### config.mk
export PLATFORM = asap7
export DESIGN_NAME = mem_req_scheduler
export DESIGN_NICKNAME = d
export VERILOG_FILES = /design/src/rtl/mem_req_scheduler.sv
export SDC_FILE = /design/constraint.sdc
export NUM_CORES = 1
export LEC_CHECK = 0
export BUFFER_PORTS_ARGS = -buffer_cell BUFx2_ASAP7_75t_R
export CAP_MARGIN = 20
export CORE_AREA = 1 1 22.7 22.9
export CORNER = TC
export CTS_BUF_LIST = BUFx4_ASAP7_75t_R BUFx8_ASAP7_75t_R
export CTS_CLUSTER_DIAMETER = 10
export DETAILED_ROUTE_END_ITERATION = 12
export DIE_AREA = 0 0 23.7 23.9
export SKIP_LAST_GASP = 1
export SLEW_MARGIN = 20
export SYNTH_ARGS = -nofsm -noshare
export SYNTH_HDL_FRONTEND = slang
export SYNTH_SLANG_ARGS = --single-unit
### constraint.sdc
# times in ps, capacitances in fF
create_clock -name clk -period 600 [get_ports clk]
set_clock_uncertainty 5 [all_clocks]
set_input_delay 90 -clock clk [delete_from_list [all_inputs] [get_ports clk]]
set_output_delay 90 -clock clk [all_outputs]
set_load 2 [all_outputs]
### src/rtl/mem_req_scheduler.sv
// Round-robin scheduler sharing one tagged memory port among NUM_REQ requesters,
// with multiple outstanding loads routed back by tag. Optional perf counters: MEM_SCHED_PERF_EN.
module mem_req_lane #(
  parameter int TAG_W  = 4,
  parameter int DATA_W = 64
) (
  input  logic [1:0]        cmd,
  input  logic              full,
  input  logic              ack_sel,
  input  logic [TAG_W-1:0]  ack_tag,
  input  logic              ret_sel,
  input  logic [TAG_W-1:0]  ret_tag,
  input  logic [DATA_W-1:0] ret_data,
  output logic              elig,
  output logic [TAG_W-1:0]  response,
  output logic [TAG_W-1:0]  tag,
  output logic [DATA_W-1:0] rdata
);
  // Loads wait while the tag table is full; stores never do.
  assign elig     = (cmd != 2'd0) && !((cmd == 2'd1) && full);
  assign response = ack_sel ? ack_tag  : '0;
  assign tag      = ret_sel ? ret_tag  : '0;
  assign rdata    = ret_sel ? ret_data : '0;
endmodule

module mem_req_scheduler #(
  parameter int NUM_REQ         = 3,
  parameter int MAX_OUTSTANDING = 8
) (
  input  logic                      clk,
  input  logic                      reset,
  input  logic [NUM_REQ-1:0][1:0]   req_command,
  input  logic [NUM_REQ-1:0][31:0]  req_address,
  input  logic [NUM_REQ-1:0][63:0]  req_wdata,
  output logic [NUM_REQ-1:0][3:0]   req_response,
  output logic [NUM_REQ-1:0][3:0]   req_tag,
  output logic [NUM_REQ-1:0][63:0]  req_rdata,
  input  logic [3:0]                mem2proc_response,
  input  logic [3:0]                mem2proc_tag,
  input  logic [63:0]               mem2proc_rdata,
  output logic [1:0]                proc2mem_command,
  output logic [31:0]               proc2mem_address,
  output logic [63:0]               proc2mem_wdata,
`ifdef MEM_SCHED_PERF_EN
  output logic [31:0]               perf_accepts,
  output logic [31:0]               perf_retry_cycles,
`endif
  output logic                      err_bad_tag
);
  localparam logic [1:0] BUS_NONE = 2'd0;
  localparam logic [1:0] BUS_LOAD = 2'd1;
  localparam int ID_W = (NUM_REQ > 1) ? $clog2(NUM_REQ) : 1;

  typedef enum logic {IDLE, ISSUE} state_t;
  typedef struct packed {
    logic            vld;
    logic [ID_W-1:0] owner;
  } tbl_ent_t;

  state_t             state, state_nxt;
  logic [ID_W-1:0]    rr_ptr, gnt_id, pick_id;
  logic               pick_vld;
  tbl_ent_t [15:0]    own_tbl;
  logic [3:0]         outstanding;
  logic               full;
  logic [NUM_REQ-1:0] elig;
  logic [1:0]         gnt_cmd;
  logic               accept, load_acc, ret_hit, ret_bad;
  tbl_ent_t           ret_ent;

  assign full     = (outstanding >= 4'(MAX_OUTSTANDING));
  assign gnt_cmd  = req_command[gnt_id];
  assign load_acc = accept && (gnt_cmd == BUS_LOAD);
  assign ret_ent  = own_tbl[mem2proc_tag];
  assign ret_hit  = (mem2proc_tag != 4'd0) && ret_ent.vld;
  assign ret_bad  = (mem2proc_tag != 4'd0) && !ret_ent.vld;

  for (genvar g = 0; g < NUM_REQ; g++) begin : g_lane
    mem_req_lane #(.TAG_W(4), .DATA_W(64)) u_lane (
      .cmd      (req_command[g]),
      .full     (full),
      .ack_sel  (accept && (gnt_id == ID_W'(g))),
      .ack_tag  (mem2proc_response),
      .ret_sel  (ret_hit && (ret_ent.owner == ID_W'(g))),
      .ret_tag  (mem2proc_tag),
      .ret_data (mem2proc_rdata),
      .elig     (elig[g]),
      .response (req_response[g]),
      .tag      (req_tag[g]),
      .rdata    (req_rdata[g])
    );
  end

  // Two passes: indices at/above rr_ptr first, then wrap to those below it.
  always_comb begin
    pick_vld = 1'b0;
    pick_id  = '0;
    for (int i = 0; i < NUM_REQ; i++) begin
      if (!pick_vld && elig[i] && (ID_W'(i) >= rr_ptr)) begin
        pick_vld = 1'b1;
        pick_id  = ID_W'(i);
      end
    end
    for (int i = 0; i < NUM_REQ; i++) begin
      if (!pick_vld && elig[i] && (ID_W'(i) < rr_ptr)) begin
        pick_vld = 1'b1;
        pick_id  = ID_W'(i);
      end
    end
  end

  always_comb begin
    state_nxt        = state;
    accept           = 1'b0;
    proc2mem_command = BUS_NONE;
    proc2mem_address = '0;
    proc2mem_wdata   = '0;
    case (state)
      IDLE: if (pick_vld) state_nxt = ISSUE;
      ISSUE: begin
        proc2mem_command = gnt_cmd;
        proc2mem_address = req_address[gnt_id];
        proc2mem_wdata   = req_wdata[gnt_id];
        if (gnt_cmd == BUS_NONE) begin
          state_nxt = IDLE;
        end else if (mem2proc_response != 4'd0) begin
          accept    = 1'b1;
          state_nxt = IDLE;
        end
      end
      default: state_nxt = IDLE;
    endcase
  end

  always_ff @(posedge clk) begin
    if (reset) begin
      state       <= IDLE;
      rr_ptr      <= '0;
      gnt_id      <= '0;
      own_tbl     <= '0;
      outstanding <= '0;
      err_bad_tag <= 1'b0;
    end else begin
      state <= state_nxt;
      if ((state == IDLE) && pick_vld) gnt_id <= pick_id;
      if (accept) rr_ptr <= (gnt_id == ID_W'(NUM_REQ - 1)) ? '0 : gnt_id + 1'b1;
      // Clear before set so a same-tag return+accept leaves the new owner.
      if (ret_hit)  own_tbl[mem2proc_tag].vld <= 1'b0;
      if (load_acc) own_tbl[mem2proc_response] <= '{vld: 1'b1, owner: gnt_id};
      outstanding <= outstanding + {3'b0, load_acc} - {3'b0, ret_hit};
      if (ret_bad) err_bad_tag <= 1'b1;
    end
  end

`ifdef MEM_SCHED_PERF_EN
  logic retry_cyc;
  assign retry_cyc = (state == ISSUE) && (gnt_cmd != BUS_NONE) && (mem2proc_response == 4'd0);

  always_ff @(posedge clk) begin
    if (reset) begin
      perf_accepts      <= '0;
      perf_retry_cycles <= '0;
    end else begin
      if (accept && (perf_accepts != 32'hFFFF_FFFF))
        perf_accepts <= perf_accepts + 32'd1;
      if (retry_cyc && (perf_retry_cycles != 32'hFFFF_FFFF))
        perf_retry_cycles <= perf_retry_cycles + 32'd1;
    end
  end
`endif
endmodule
### asap7_excerpts/config.mk
# From asap7/config.mk (excerpt)
# The design's config.mk overrides what is set with ?=.
export DONT_USE_CELLS          = *x1p*_ASAP7* *xp*_ASAP7*
export DONT_USE_CELLS          += SDF* ICG*
export MIN_ROUTING_LAYER       ?= M2
export MIN_CLK_ROUTING_LAYER   ?= M4
export MAX_ROUTING_LAYER       ?= M7
### asap7_excerpts/tech.lef
# From asap7/lef/asap7_tech_1x_201209.lef (excerpt)
LAYER M2
  TYPE ROUTING ;
  DIRECTION HORIZONTAL ;
  WIDTH 0.018 ;
  PITCH 0.045 0.036 ;
END M2
LAYER M3
  TYPE ROUTING ;
  DIRECTION VERTICAL ;
  PITCH 0.036 ;
  WIDTH 0.018 ;
END M3
LAYER M4
  TYPE ROUTING ;
  DIRECTION HORIZONTAL ;
  PITCH 0.048 ;
  WIDTH 0.024 ;
END M4
LAYER M5
  TYPE ROUTING ;
  DIRECTION VERTICAL ;
  PITCH 0.048 ;
  WIDTH 0.024 ;
END M5
LAYER M6
  TYPE ROUTING ;
  DIRECTION HORIZONTAL ;
  PITCH 0.064 ;
  WIDTH 0.032 ;
END M6
LAYER M7
  TYPE ROUTING ;
  DIRECTION VERTICAL ;
  PITCH 0.064 ;
  WIDTH 0.032 ;
  TYPE ROUTING ;
  DIRECTION VERTICAL ;
END M7
# From asap7/lef/asap7sc7p5t_28_R_1x_220121a.lef (excerpt)
SITE asap7sc7p5t
  CLASS CORE ;
  SIZE 0.054 BY 0.270 ;
END asap7sc7p5t
### asap7_excerpts/setRC.tcl
# From asap7/setRC.tcl (excerpt)
# kohm/um and fF/um, for estimates until the routed wires are extracted.
set_layer_rc -layer M2 -resistance 4.62311E-02 -capacitance 1.84542E-01
set_layer_rc -layer M3 -resistance 3.63251E-02 -capacitance 1.53955E-01
set_layer_rc -layer M4 -resistance 2.03083E-02 -capacitance 1.89434E-01
set_layer_rc -layer M5 -resistance 1.93005E-02 -capacitance 1.71593E-01
set_layer_rc -layer M6 -resistance 1.18619E-02 -capacitance 1.76146E-01
set_layer_rc -layer M7 -resistance 1.25311E-02 -capacitance 1.47030E-01
set_wire_rc -signal -resistance 3.23151E-02 -capacitance 1.73323E-01
set_wire_rc -clock -resistance 5.13971E-02 -capacitance 1.44549E-01
### asap7_excerpts/cells.lib
/* Parts of the Liberty data used for synthesis and timing (excerpt, values as in the source). It
   holds, for a selection of cell families, the type with the most instances after synthesis. Some
   cells of the worst setup path after synthesis are included. Some of that path's arcs have their
   delay table, with only the index points near the path's slews and loads. Where several tables fit
   an arc's edges, the slowest sets its delay; tables that set no delay on this path are left out.
   The other tables are samples, cut to their first index points. All files have the units and
   conditions of the first. Other cells, attributes and tables are omitted. */
/* asap7/lib/NLDM/asap7sc7p5t_AO_RVT_TT_nldm_211120.lib.gz */
library (asap7sc7p5t_AO_RVT_TT_nldm_211120) {
  delay_model : table_lookup;
  capacitive_load_unit (1,ff);
  leakage_power_unit : "1pW";
  time_unit : "1ps";
  voltage_unit : "1V";
  nom_temperature : 25;
  nom_voltage : 0.7;
  operating_conditions (PVT_0P7V_25C) {
    process : 1;
    temperature : 25;
    voltage : 0.7;
  }
  power_lut_template (power_template_7x7_x1) {
    variable_1 : input_transition_time;
    variable_2 : total_output_net_capacitance;
  }
  cell (AO21x1_ASAP7_75t_R) {
    area : 0.08748;
    leakage_power () {
      value : 121.333;
    }
    pin (Y) {
      direction : output;
      function : "(A1 * A2) + (B)";
      max_capacitance : 46.08;
      internal_power () {
        related_pin : "B";
        when : "(!A1 * !A2)";
        rise_power (power_template_7x7_x1) {
          index_1 ("5, 10, 20");
          index_2 ("0.72, 1.44, 2.88");
          values ( \
            "0.101072, 0.105126, 0.108445", \
            "0.096912, 0.100737, 0.104178", \
            "0.092836, 0.0960597, 0.100402" \
          );
        }
      }
    }
    pin (A1) {
      direction : input;
      capacitance : 0.556025;
      rise_capacitance : 0.556025;
      fall_capacitance : 0.547479;
    }
    pin (A2) {
      direction : input;
      capacitance : 0.57002;
      rise_capacitance : 0.57002;
      fall_capacitance : 0.56961;
    }
    pin (B) {
      direction : input;
      capacitance : 0.570737;
      rise_capacitance : 0.56451;
      fall_capacitance : 0.570737;
    }
  }
}
/* asap7/lib/NLDM/asap7sc7p5t_INVBUF_RVT_TT_nldm_220122.lib.gz */
library (asap7sc7p5t_INVBUF_RVT_TT_nldm_211120) {
  lu_table_template (delay_template_7x7_x1) {
    variable_1 : input_net_transition;
    variable_2 : total_output_net_capacitance;
  }
  cell (BUFx2_ASAP7_75t_R) {
    area : 0.0729;
    leakage_power () {
      value : 136.426;
    }
    pin (Y) {
      direction : output;
      function : "A";
      max_capacitance : 92.16;
    }
    pin (A) {
      direction : input;
      capacitance : 0.534279;
      rise_capacitance : 0.534279;
      fall_capacitance : 0.53423;
    }
  }
  cell (BUFx6f_ASAP7_75t_R) {
    area : 0.1458;
    pin (Y) {
      direction : output;
      function : "A";
      max_capacitance : 184.32;
      timing () {
        related_pin : "A";
        timing_sense : positive_unate;
        timing_type : combinational;
        cell_fall (delay_template_7x7_x1) {
          index_1 ("5, 10");
          index_2 ("2.88, 5.76, 11.52");
          values ( \
            "15.8558, 18.1043, 21.8641", \
            "17.6858, 19.9362, 23.7036" \
          );
        }
      }
    }
    pin (A) {
      direction : input;
      capacitance : 1.20287;
      rise_capacitance : 1.20169;
      fall_capacitance : 1.20287;
    }
  }
}
/* asap7/lib/NLDM/asap7sc7p5t_OA_RVT_TT_nldm_211120.lib.gz */
library (asap7sc7p5t_OA_RVT_TT_nldm_211120) {
  lu_table_template (delay_template_7x7_x1) {
    variable_1 : input_net_transition;
    variable_2 : total_output_net_capacitance;
  }
  cell (OA211x2_ASAP7_75t_R) {
    area : 0.11664;
    pin (Y) {
      direction : output;
      function : "(A1 * B * C) + (A2 * B * C)";
      max_capacitance : 92.16;
      timing () {
        related_pin : "B";
        timing_sense : positive_unate;
        timing_type : combinational;
        when : "(A1 * A2 * C)";
        cell_fall (delay_template_7x7_x1) {
          index_1 ("5, 10, 20");
          index_2 ("1.44, 2.88, 5.76");
          values ( \
            "35.09, 39.0991, 45.5272", \
            "36.8354, 40.8781, 47.2683", \
            "40.1358, 44.159, 50.5925" \
          );
        }
      }
    }
    pin (A1) {
      direction : input;
      capacitance : 0.488092;
      rise_capacitance : 0.483123;
      fall_capacitance : 0.488092;
    }
    pin (A2) {
      direction : input;
      capacitance : 0.516908;
      rise_capacitance : 0.516651;
      fall_capacitance : 0.516908;
    }
    pin (B) {
      direction : input;
      capacitance : 0.393812;
      rise_capacitance : 0.393812;
      fall_capacitance : 0.387549;
    }
    pin (C) {
      direction : input;
      capacitance : 0.404454;
      rise_capacitance : 0.404454;
      fall_capacitance : 0.395856;
    }
  }
}
/* asap7/lib/NLDM/asap7sc7p5t_SIMPLE_RVT_TT_nldm_211120.lib.gz */
library (asap7sc7p5t_SIMPLE_RVT_TT_nldm_211120) {
  lu_table_template (delay_template_7x7_x1) {
    variable_1 : input_net_transition;
    variable_2 : total_output_net_capacitance;
  }
  power_lut_template (power_template_7x7_x1) {
    variable_1 : input_transition_time;
    variable_2 : total_output_net_capacitance;
  }
  cell (AND2x2_ASAP7_75t_R) {
    area : 0.08748;
    leakage_power () {
      value : 149.786;
    }
    pin (Y) {
      direction : output;
      function : "(A * B)";
      max_capacitance : 92.16;
      internal_power () {
        related_pin : "B";
        rise_power (power_template_7x7_x1) {
          index_1 ("5, 10, 20");
          index_2 ("1.44, 2.88");
          values ( \
            "0.175097, 0.183024", \
            "0.171715, 0.179555", \
            "0.165623, 0.170173" \
          );
        }
      }
    }
    pin (A) {
      direction : input;
      capacitance : 0.483326;
      rise_capacitance : 0.483326;
      fall_capacitance : 0.470103;
    }
    pin (B) {
      direction : input;
      capacitance : 0.526322;
      rise_capacitance : 0.526025;
      fall_capacitance : 0.526322;
    }
  }
  cell (AND4x2_ASAP7_75t_R) {
    area : 0.11664;
    pin (Y) {
      direction : output;
      function : "(A * B * C * D)";
      max_capacitance : 92.16;
      timing () {
        related_pin : "A";
        timing_sense : positive_unate;
        timing_type : combinational;
        cell_rise (delay_template_7x7_x1) {
          index_1 ("20, 40");
          index_2 ("2.88, 5.76, 11.52");
          values ( \
            "41.0881, 48.7521, 61.7787", \
            "46.9299, 54.574, 67.6223" \
          );
        }
      }
    }
    pin (A) {
      direction : input;
      capacitance : 0.594102;
      rise_capacitance : 0.593134;
      fall_capacitance : 0.594102;
    }
    pin (B) {
      direction : input;
      capacitance : 0.551155;
      rise_capacitance : 0.551155;
      fall_capacitance : 0.540222;
    }
    pin (C) {
      direction : input;
      capacitance : 0.548683;
      rise_capacitance : 0.548683;
      fall_capacitance : 0.536434;
    }
    pin (D) {
      direction : input;
      capacitance : 0.565816;
      rise_capacitance : 0.565816;
      fall_capacitance : 0.553128;
    }
  }
  cell (NOR2x2_ASAP7_75t_R) {
    area : 0.1458;
    pin (Y) {
      direction : output;
      function : "(!A * !B)";
      max_capacitance : 92.16;
      timing () {
        related_pin : "B";
        timing_sense : negative_unate;
        timing_type : combinational;
        cell_rise (delay_template_7x7_x1) {
          index_1 ("5, 10, 20");
          index_2 ("2.88, 5.76");
          values ( \
            "11.2507, 17.0118", \
            "12.8734, 18.6496", \
            "16.01, 21.7877" \
          );
        }
      }
    }
    pin (A) {
      direction : input;
      capacitance : 1.93079;
      rise_capacitance : 1.86264;
      fall_capacitance : 1.93079;
    }
    pin (B) {
      direction : input;
      capacitance : 2.05083;
      rise_capacitance : 2.05083;
      fall_capacitance : 2.04352;
    }
  }
}
# == Cells and area after synthesis, for the excerpt's cell types ==
# synth_cells_by_type
lib_cell,n,area_um2
AND2x2,341,29.831
AO21x1,130,11.372
BUFx2,89,6.488
OA211x2,46,5.365
BUFx6f,5,0.729
NOR2x2,1,0.146
AND4x2,1,0.117
other types (30),423,54.777
all cells,1036,108.825

# == Cell delays on the worst setup path before layout ==
# OpenSTA, ideal clock, no wires.
# synth_path_start
path_type,input-to-output
input_arrival_ps,90.0
# synth_path_arcs
lib_cell,pins,edge_in_out,input_slew_ps,load_cap_fF,arc_delay_ps
BUFx6f,A -> Y,rise -> rise,0.0,6.26,15.7
INVx2,A -> Y,rise -> fall,13.5,1.60,8.4
BUFx6f,A -> Y,fall -> fall,8.7,4.80,18.7
OA211x2,C -> Y,fall -> fall,10.1,0.54,36.2
OA33x2,A3 -> Y,fall -> fall,12.5,0.39,38.3
OA211x2,B -> Y,fall -> fall,13.1,2.58,41.1
NOR2x2,B -> Y,fall -> rise,19.5,3.26,16.6
AND4x2,A -> Y,rise -> rise,22.5,3.34,43.0
BUFx6f,A -> Y,rise -> rise,25.5,8.89,25.8
BUFx12f,A -> Y,rise -> rise,17.6,9.85,21.3
AND2x4,B -> Y,rise -> rise,12.8,2.00,20.0
# synth_capture
arrival_time_ps,375.1
required_ps,505.0
setup_slack_ps,129.9

==> summary.md <==
| Metric | Value |
|---|---|
| Drt drc | `0` |
| Critical Path Sink Type | `output pin` |
| Pin slew with the least headroom to its limit | `231.6 ps` |
| Clk Latency, worst-skew pair | `51 ps` |
| Setup WS post-layout | `16.15 ps` |
| Total Die Area | `566.4 sq um` |
| H-tree Lvls | `2` |
| Rows | `80` |
| Hold path start | `err_bad_tag$_SDFFE_PP0P_` |
| Final Cell Area | `158.4 sq um` |
| Worst Path Buf+Inv | `4` |
| GRT overflow | `0` |
| Leak | `163.0 nW` |
| # diodes | `0` |
| Max Cap Viol | `0` |
| Register area | `16.07 sq um` |
| Power Density | `3363 mW/mm^2` |
| Num CTS Buffers | `5` |
| Post-Synthesis Cells | `1036` |
| Critical Path AT | `489 ps` |
| Crit path kind | `in -> out` |
| Iteration-0 DRC Markers | `227` |
| Fin. max-slew vios | `0` |
| # Post-CTS Setup Buffers | `0` |
| CP max stage delay | `63 ps` |
| Setup crit start kind | `primary input` |
| Syn Std Cell Area | `108.8 sq um` |
| First-pass GRT wire length | `7290 microns` |
| Final wirelength | `5299 microns` |
| Fin crit period | `583.9 ps` |
| Fin. Hold Viols | `0` |
| Height of the die | `23.90 microns` |
| Wirelength per Cell | `2.942 microns` |
| Max-Slew Margin vs Limit | `27.61%` |
| Clock root buffer | `BUFx8` |
| Worst vdd ir | `1.395 mV` |
| Hold_buf cts | `0` |
| Syn. warnings | `1` |
| Synth top area cells | `AND2x2 (27%), DFFHQNx1 (15%), AO22x1 (12%)` |
| CTS tree | `built` |
| Synth Net Count | `1405` |
| M2 WL | `1653 microns` |
| Post-synthesis sequential area ratio | `14.74%` |
| Most common cell in the netlist | `AND2x2` |
| Total track usage | `10.49%` |
| Fmax | `1.713 GHz` |
| Setup slack after placement | `16.62 ps` |
| Final net count | `2009` |
| Fill cells | `2279` |
| Post-Syn Area per Cell | `0.1050 sq um` |
| Placed cell areas | `156.6 sq um` |
| Vias in the first global route | `11740` |
| M4 wire length | `999 microns` |
| FF-to-FF Start | `gnt_id[1]$_SDFFE_PP0P_` |
| Clock sinks | `55` |
| Commonest cells post-synth | `AND2x2 (341), AO21x1 (130), AO22x1 (97)` |
| Post-CTS Resized | `0` |
| Initial Utilization | `23.27%` |
| Worst-path clk slew | `19 ps` |
| Worst hold slack | `50.52 ps` |
| Post-synth top flop | `DFFHQNx1` |
| Core area | `467.7 sq um` |
| Total number of vias | `12590` |
| Pin count of the biggest net entering global routing | `99` |
| Layout cell share with drive strength beyond 1 | `69.71%` |
| Area Growth Syn to Fin | `45.55%` |
| Die width | `23.70 microns` |
| RSZ-0062 raised after global routing | `false` |
| IO buf count | `682` |
| # IOs | `683` |
| Critical Path RT | `505 ps` |
| Slowest CP cell | `BUFx3` |
| DP HPWL | `4449 microns` |
| Via-to-Cell Ratio | `6.993` |
| Tcrit/Tclk final | `97.31%` |
| Longest Clk Path Bufs | `2` |
| R2r setup slk | `94 ps` |
| Pwr Total | `0.0005326 W` |
| Hold Crit Class | `reg -> reg` |
| Multi-input gate area | `83.24 sq um` |
| CP delay by family, top | `buffers and inverters` |
| Status | `complete, no violations` |
| Final Setup Violations | `0` |
| Synth cell types | `37` |
| Setup_tns | `0 ps` |
| Critical path cell sequence | `BUFx2 > BUFx3 > NAND2x1 > OA211x2 > OAI21x1 > AND4x1 > NOR2x2 > BUFx3 > AND3x1 > BUFx2` |
| Drt pass-1 iters | `4` |
| Routed wire length on M3 | `2175 microns` |
| Synth top area share | `27.41%` |
| Synth Register Bits | `55` |
| Max Fanout on Critical Path | `68` |
| FFs w/ async S/R, synth | `0%` |
| Antenna-violating nets left | `0` |
| Post-synth top area cell | `AND2x2` |
| Crit path from | `mem2proc_tag[1]` |
| GP Congestion | `0.6475` |
==> power by group <==
group / internal, W / switching (W) / leakage [nW]
Clock: 0.0000353 / 0.0000368 / 1.56
Sequential: 0.000116 / 0.00000895 / 12.2
Combinational: 0.000178 / 0.000157 / 149
Total: 0.000330 / 0.000202 / 163
==> logic make-up (layout without fill, tap and decap cells) <==
logic type,Yosys count,in the layout,share of synthesized area [%]
simple gates,532,532,44.25
compound gates,312,312,31.46
xor+xnor,4,4,0.5895
flops,55,55,14.74
fa+ha+maj,1,1,0.1876
buf+inv,132,737,8.775
==> final timing paths <==
check	to	cells past startpoint
max	req_rdata[6]	10
min	err_bad_tag$_SDFFE_PP0P_	1
max reg2reg	outstanding[2]$_SDFF_PP0_	10
min reg2reg	err_bad_tag$_SDFFE_PP0P_	1
==> per-stage QoR <==
stage	std cells	utilization [%]
final	1801	33.87
after global routing	1801	33.87
after CTS	1799	33.73
after detailed placement	1791	33.47
after global placement	1791	33.47
after floorplan	1036	-
==> placed cells by master, fill, tap and decap left out, types with 2 or more instances in the layout <==
cell / count
AND2x2: 341
AND2x4: 20
AND3x1: 75
AND4x1: 2
AO21x1: 130
AO22x1: 97
AOI21x1: 18
AOI22x1: 2
BUFx16f: 2
BUFx2: 682
BUFx3: 10
BUFx6f: 4
BUFx8: 6
DFFHQNx1: 53
DFFHQNx2: 2
INVx1: 27
INVx2: 4
INVx3: 2
NAND2x1: 53
NOR2x1: 9
OA211x2: 46
OA21x2: 5
OA33x2: 3
OAI21x1: 7
OR2x2: 11
OR3x1: 6
OR4x1: 9
XNOR2x2: 3
==> state kept, by name, indices dropped and copies added (netlist names) <==
name	flops
state	1
rr_ptr	2
gnt_id	2
err_bad_tag	1
own_tbl	45
outstanding	4
==> final cells by class <==
cell class	count	share of cell area, %
clock inverter	2	0.08284
sequential	55	10.14
tap	160	2.946
inverter	31	0.9021
multi-input combinational	849	52.55
timing repair buffer	698	32.71
clock buffer	6	0.6627
==> routing by layer <==
metal / vias up / track usage [%] / share of wire [%]
M1: 4767 / - / -
M2: 6295 / 20.52 / 31
M3: 1218 / 19.04 / 41
M4: 314 / 7.707 / 19
M5: 0 / 4.725 / 8.9
M6: 0 / 0 / 0
M7: - / 0 / 0
Power figures use the tool's default switching activity.
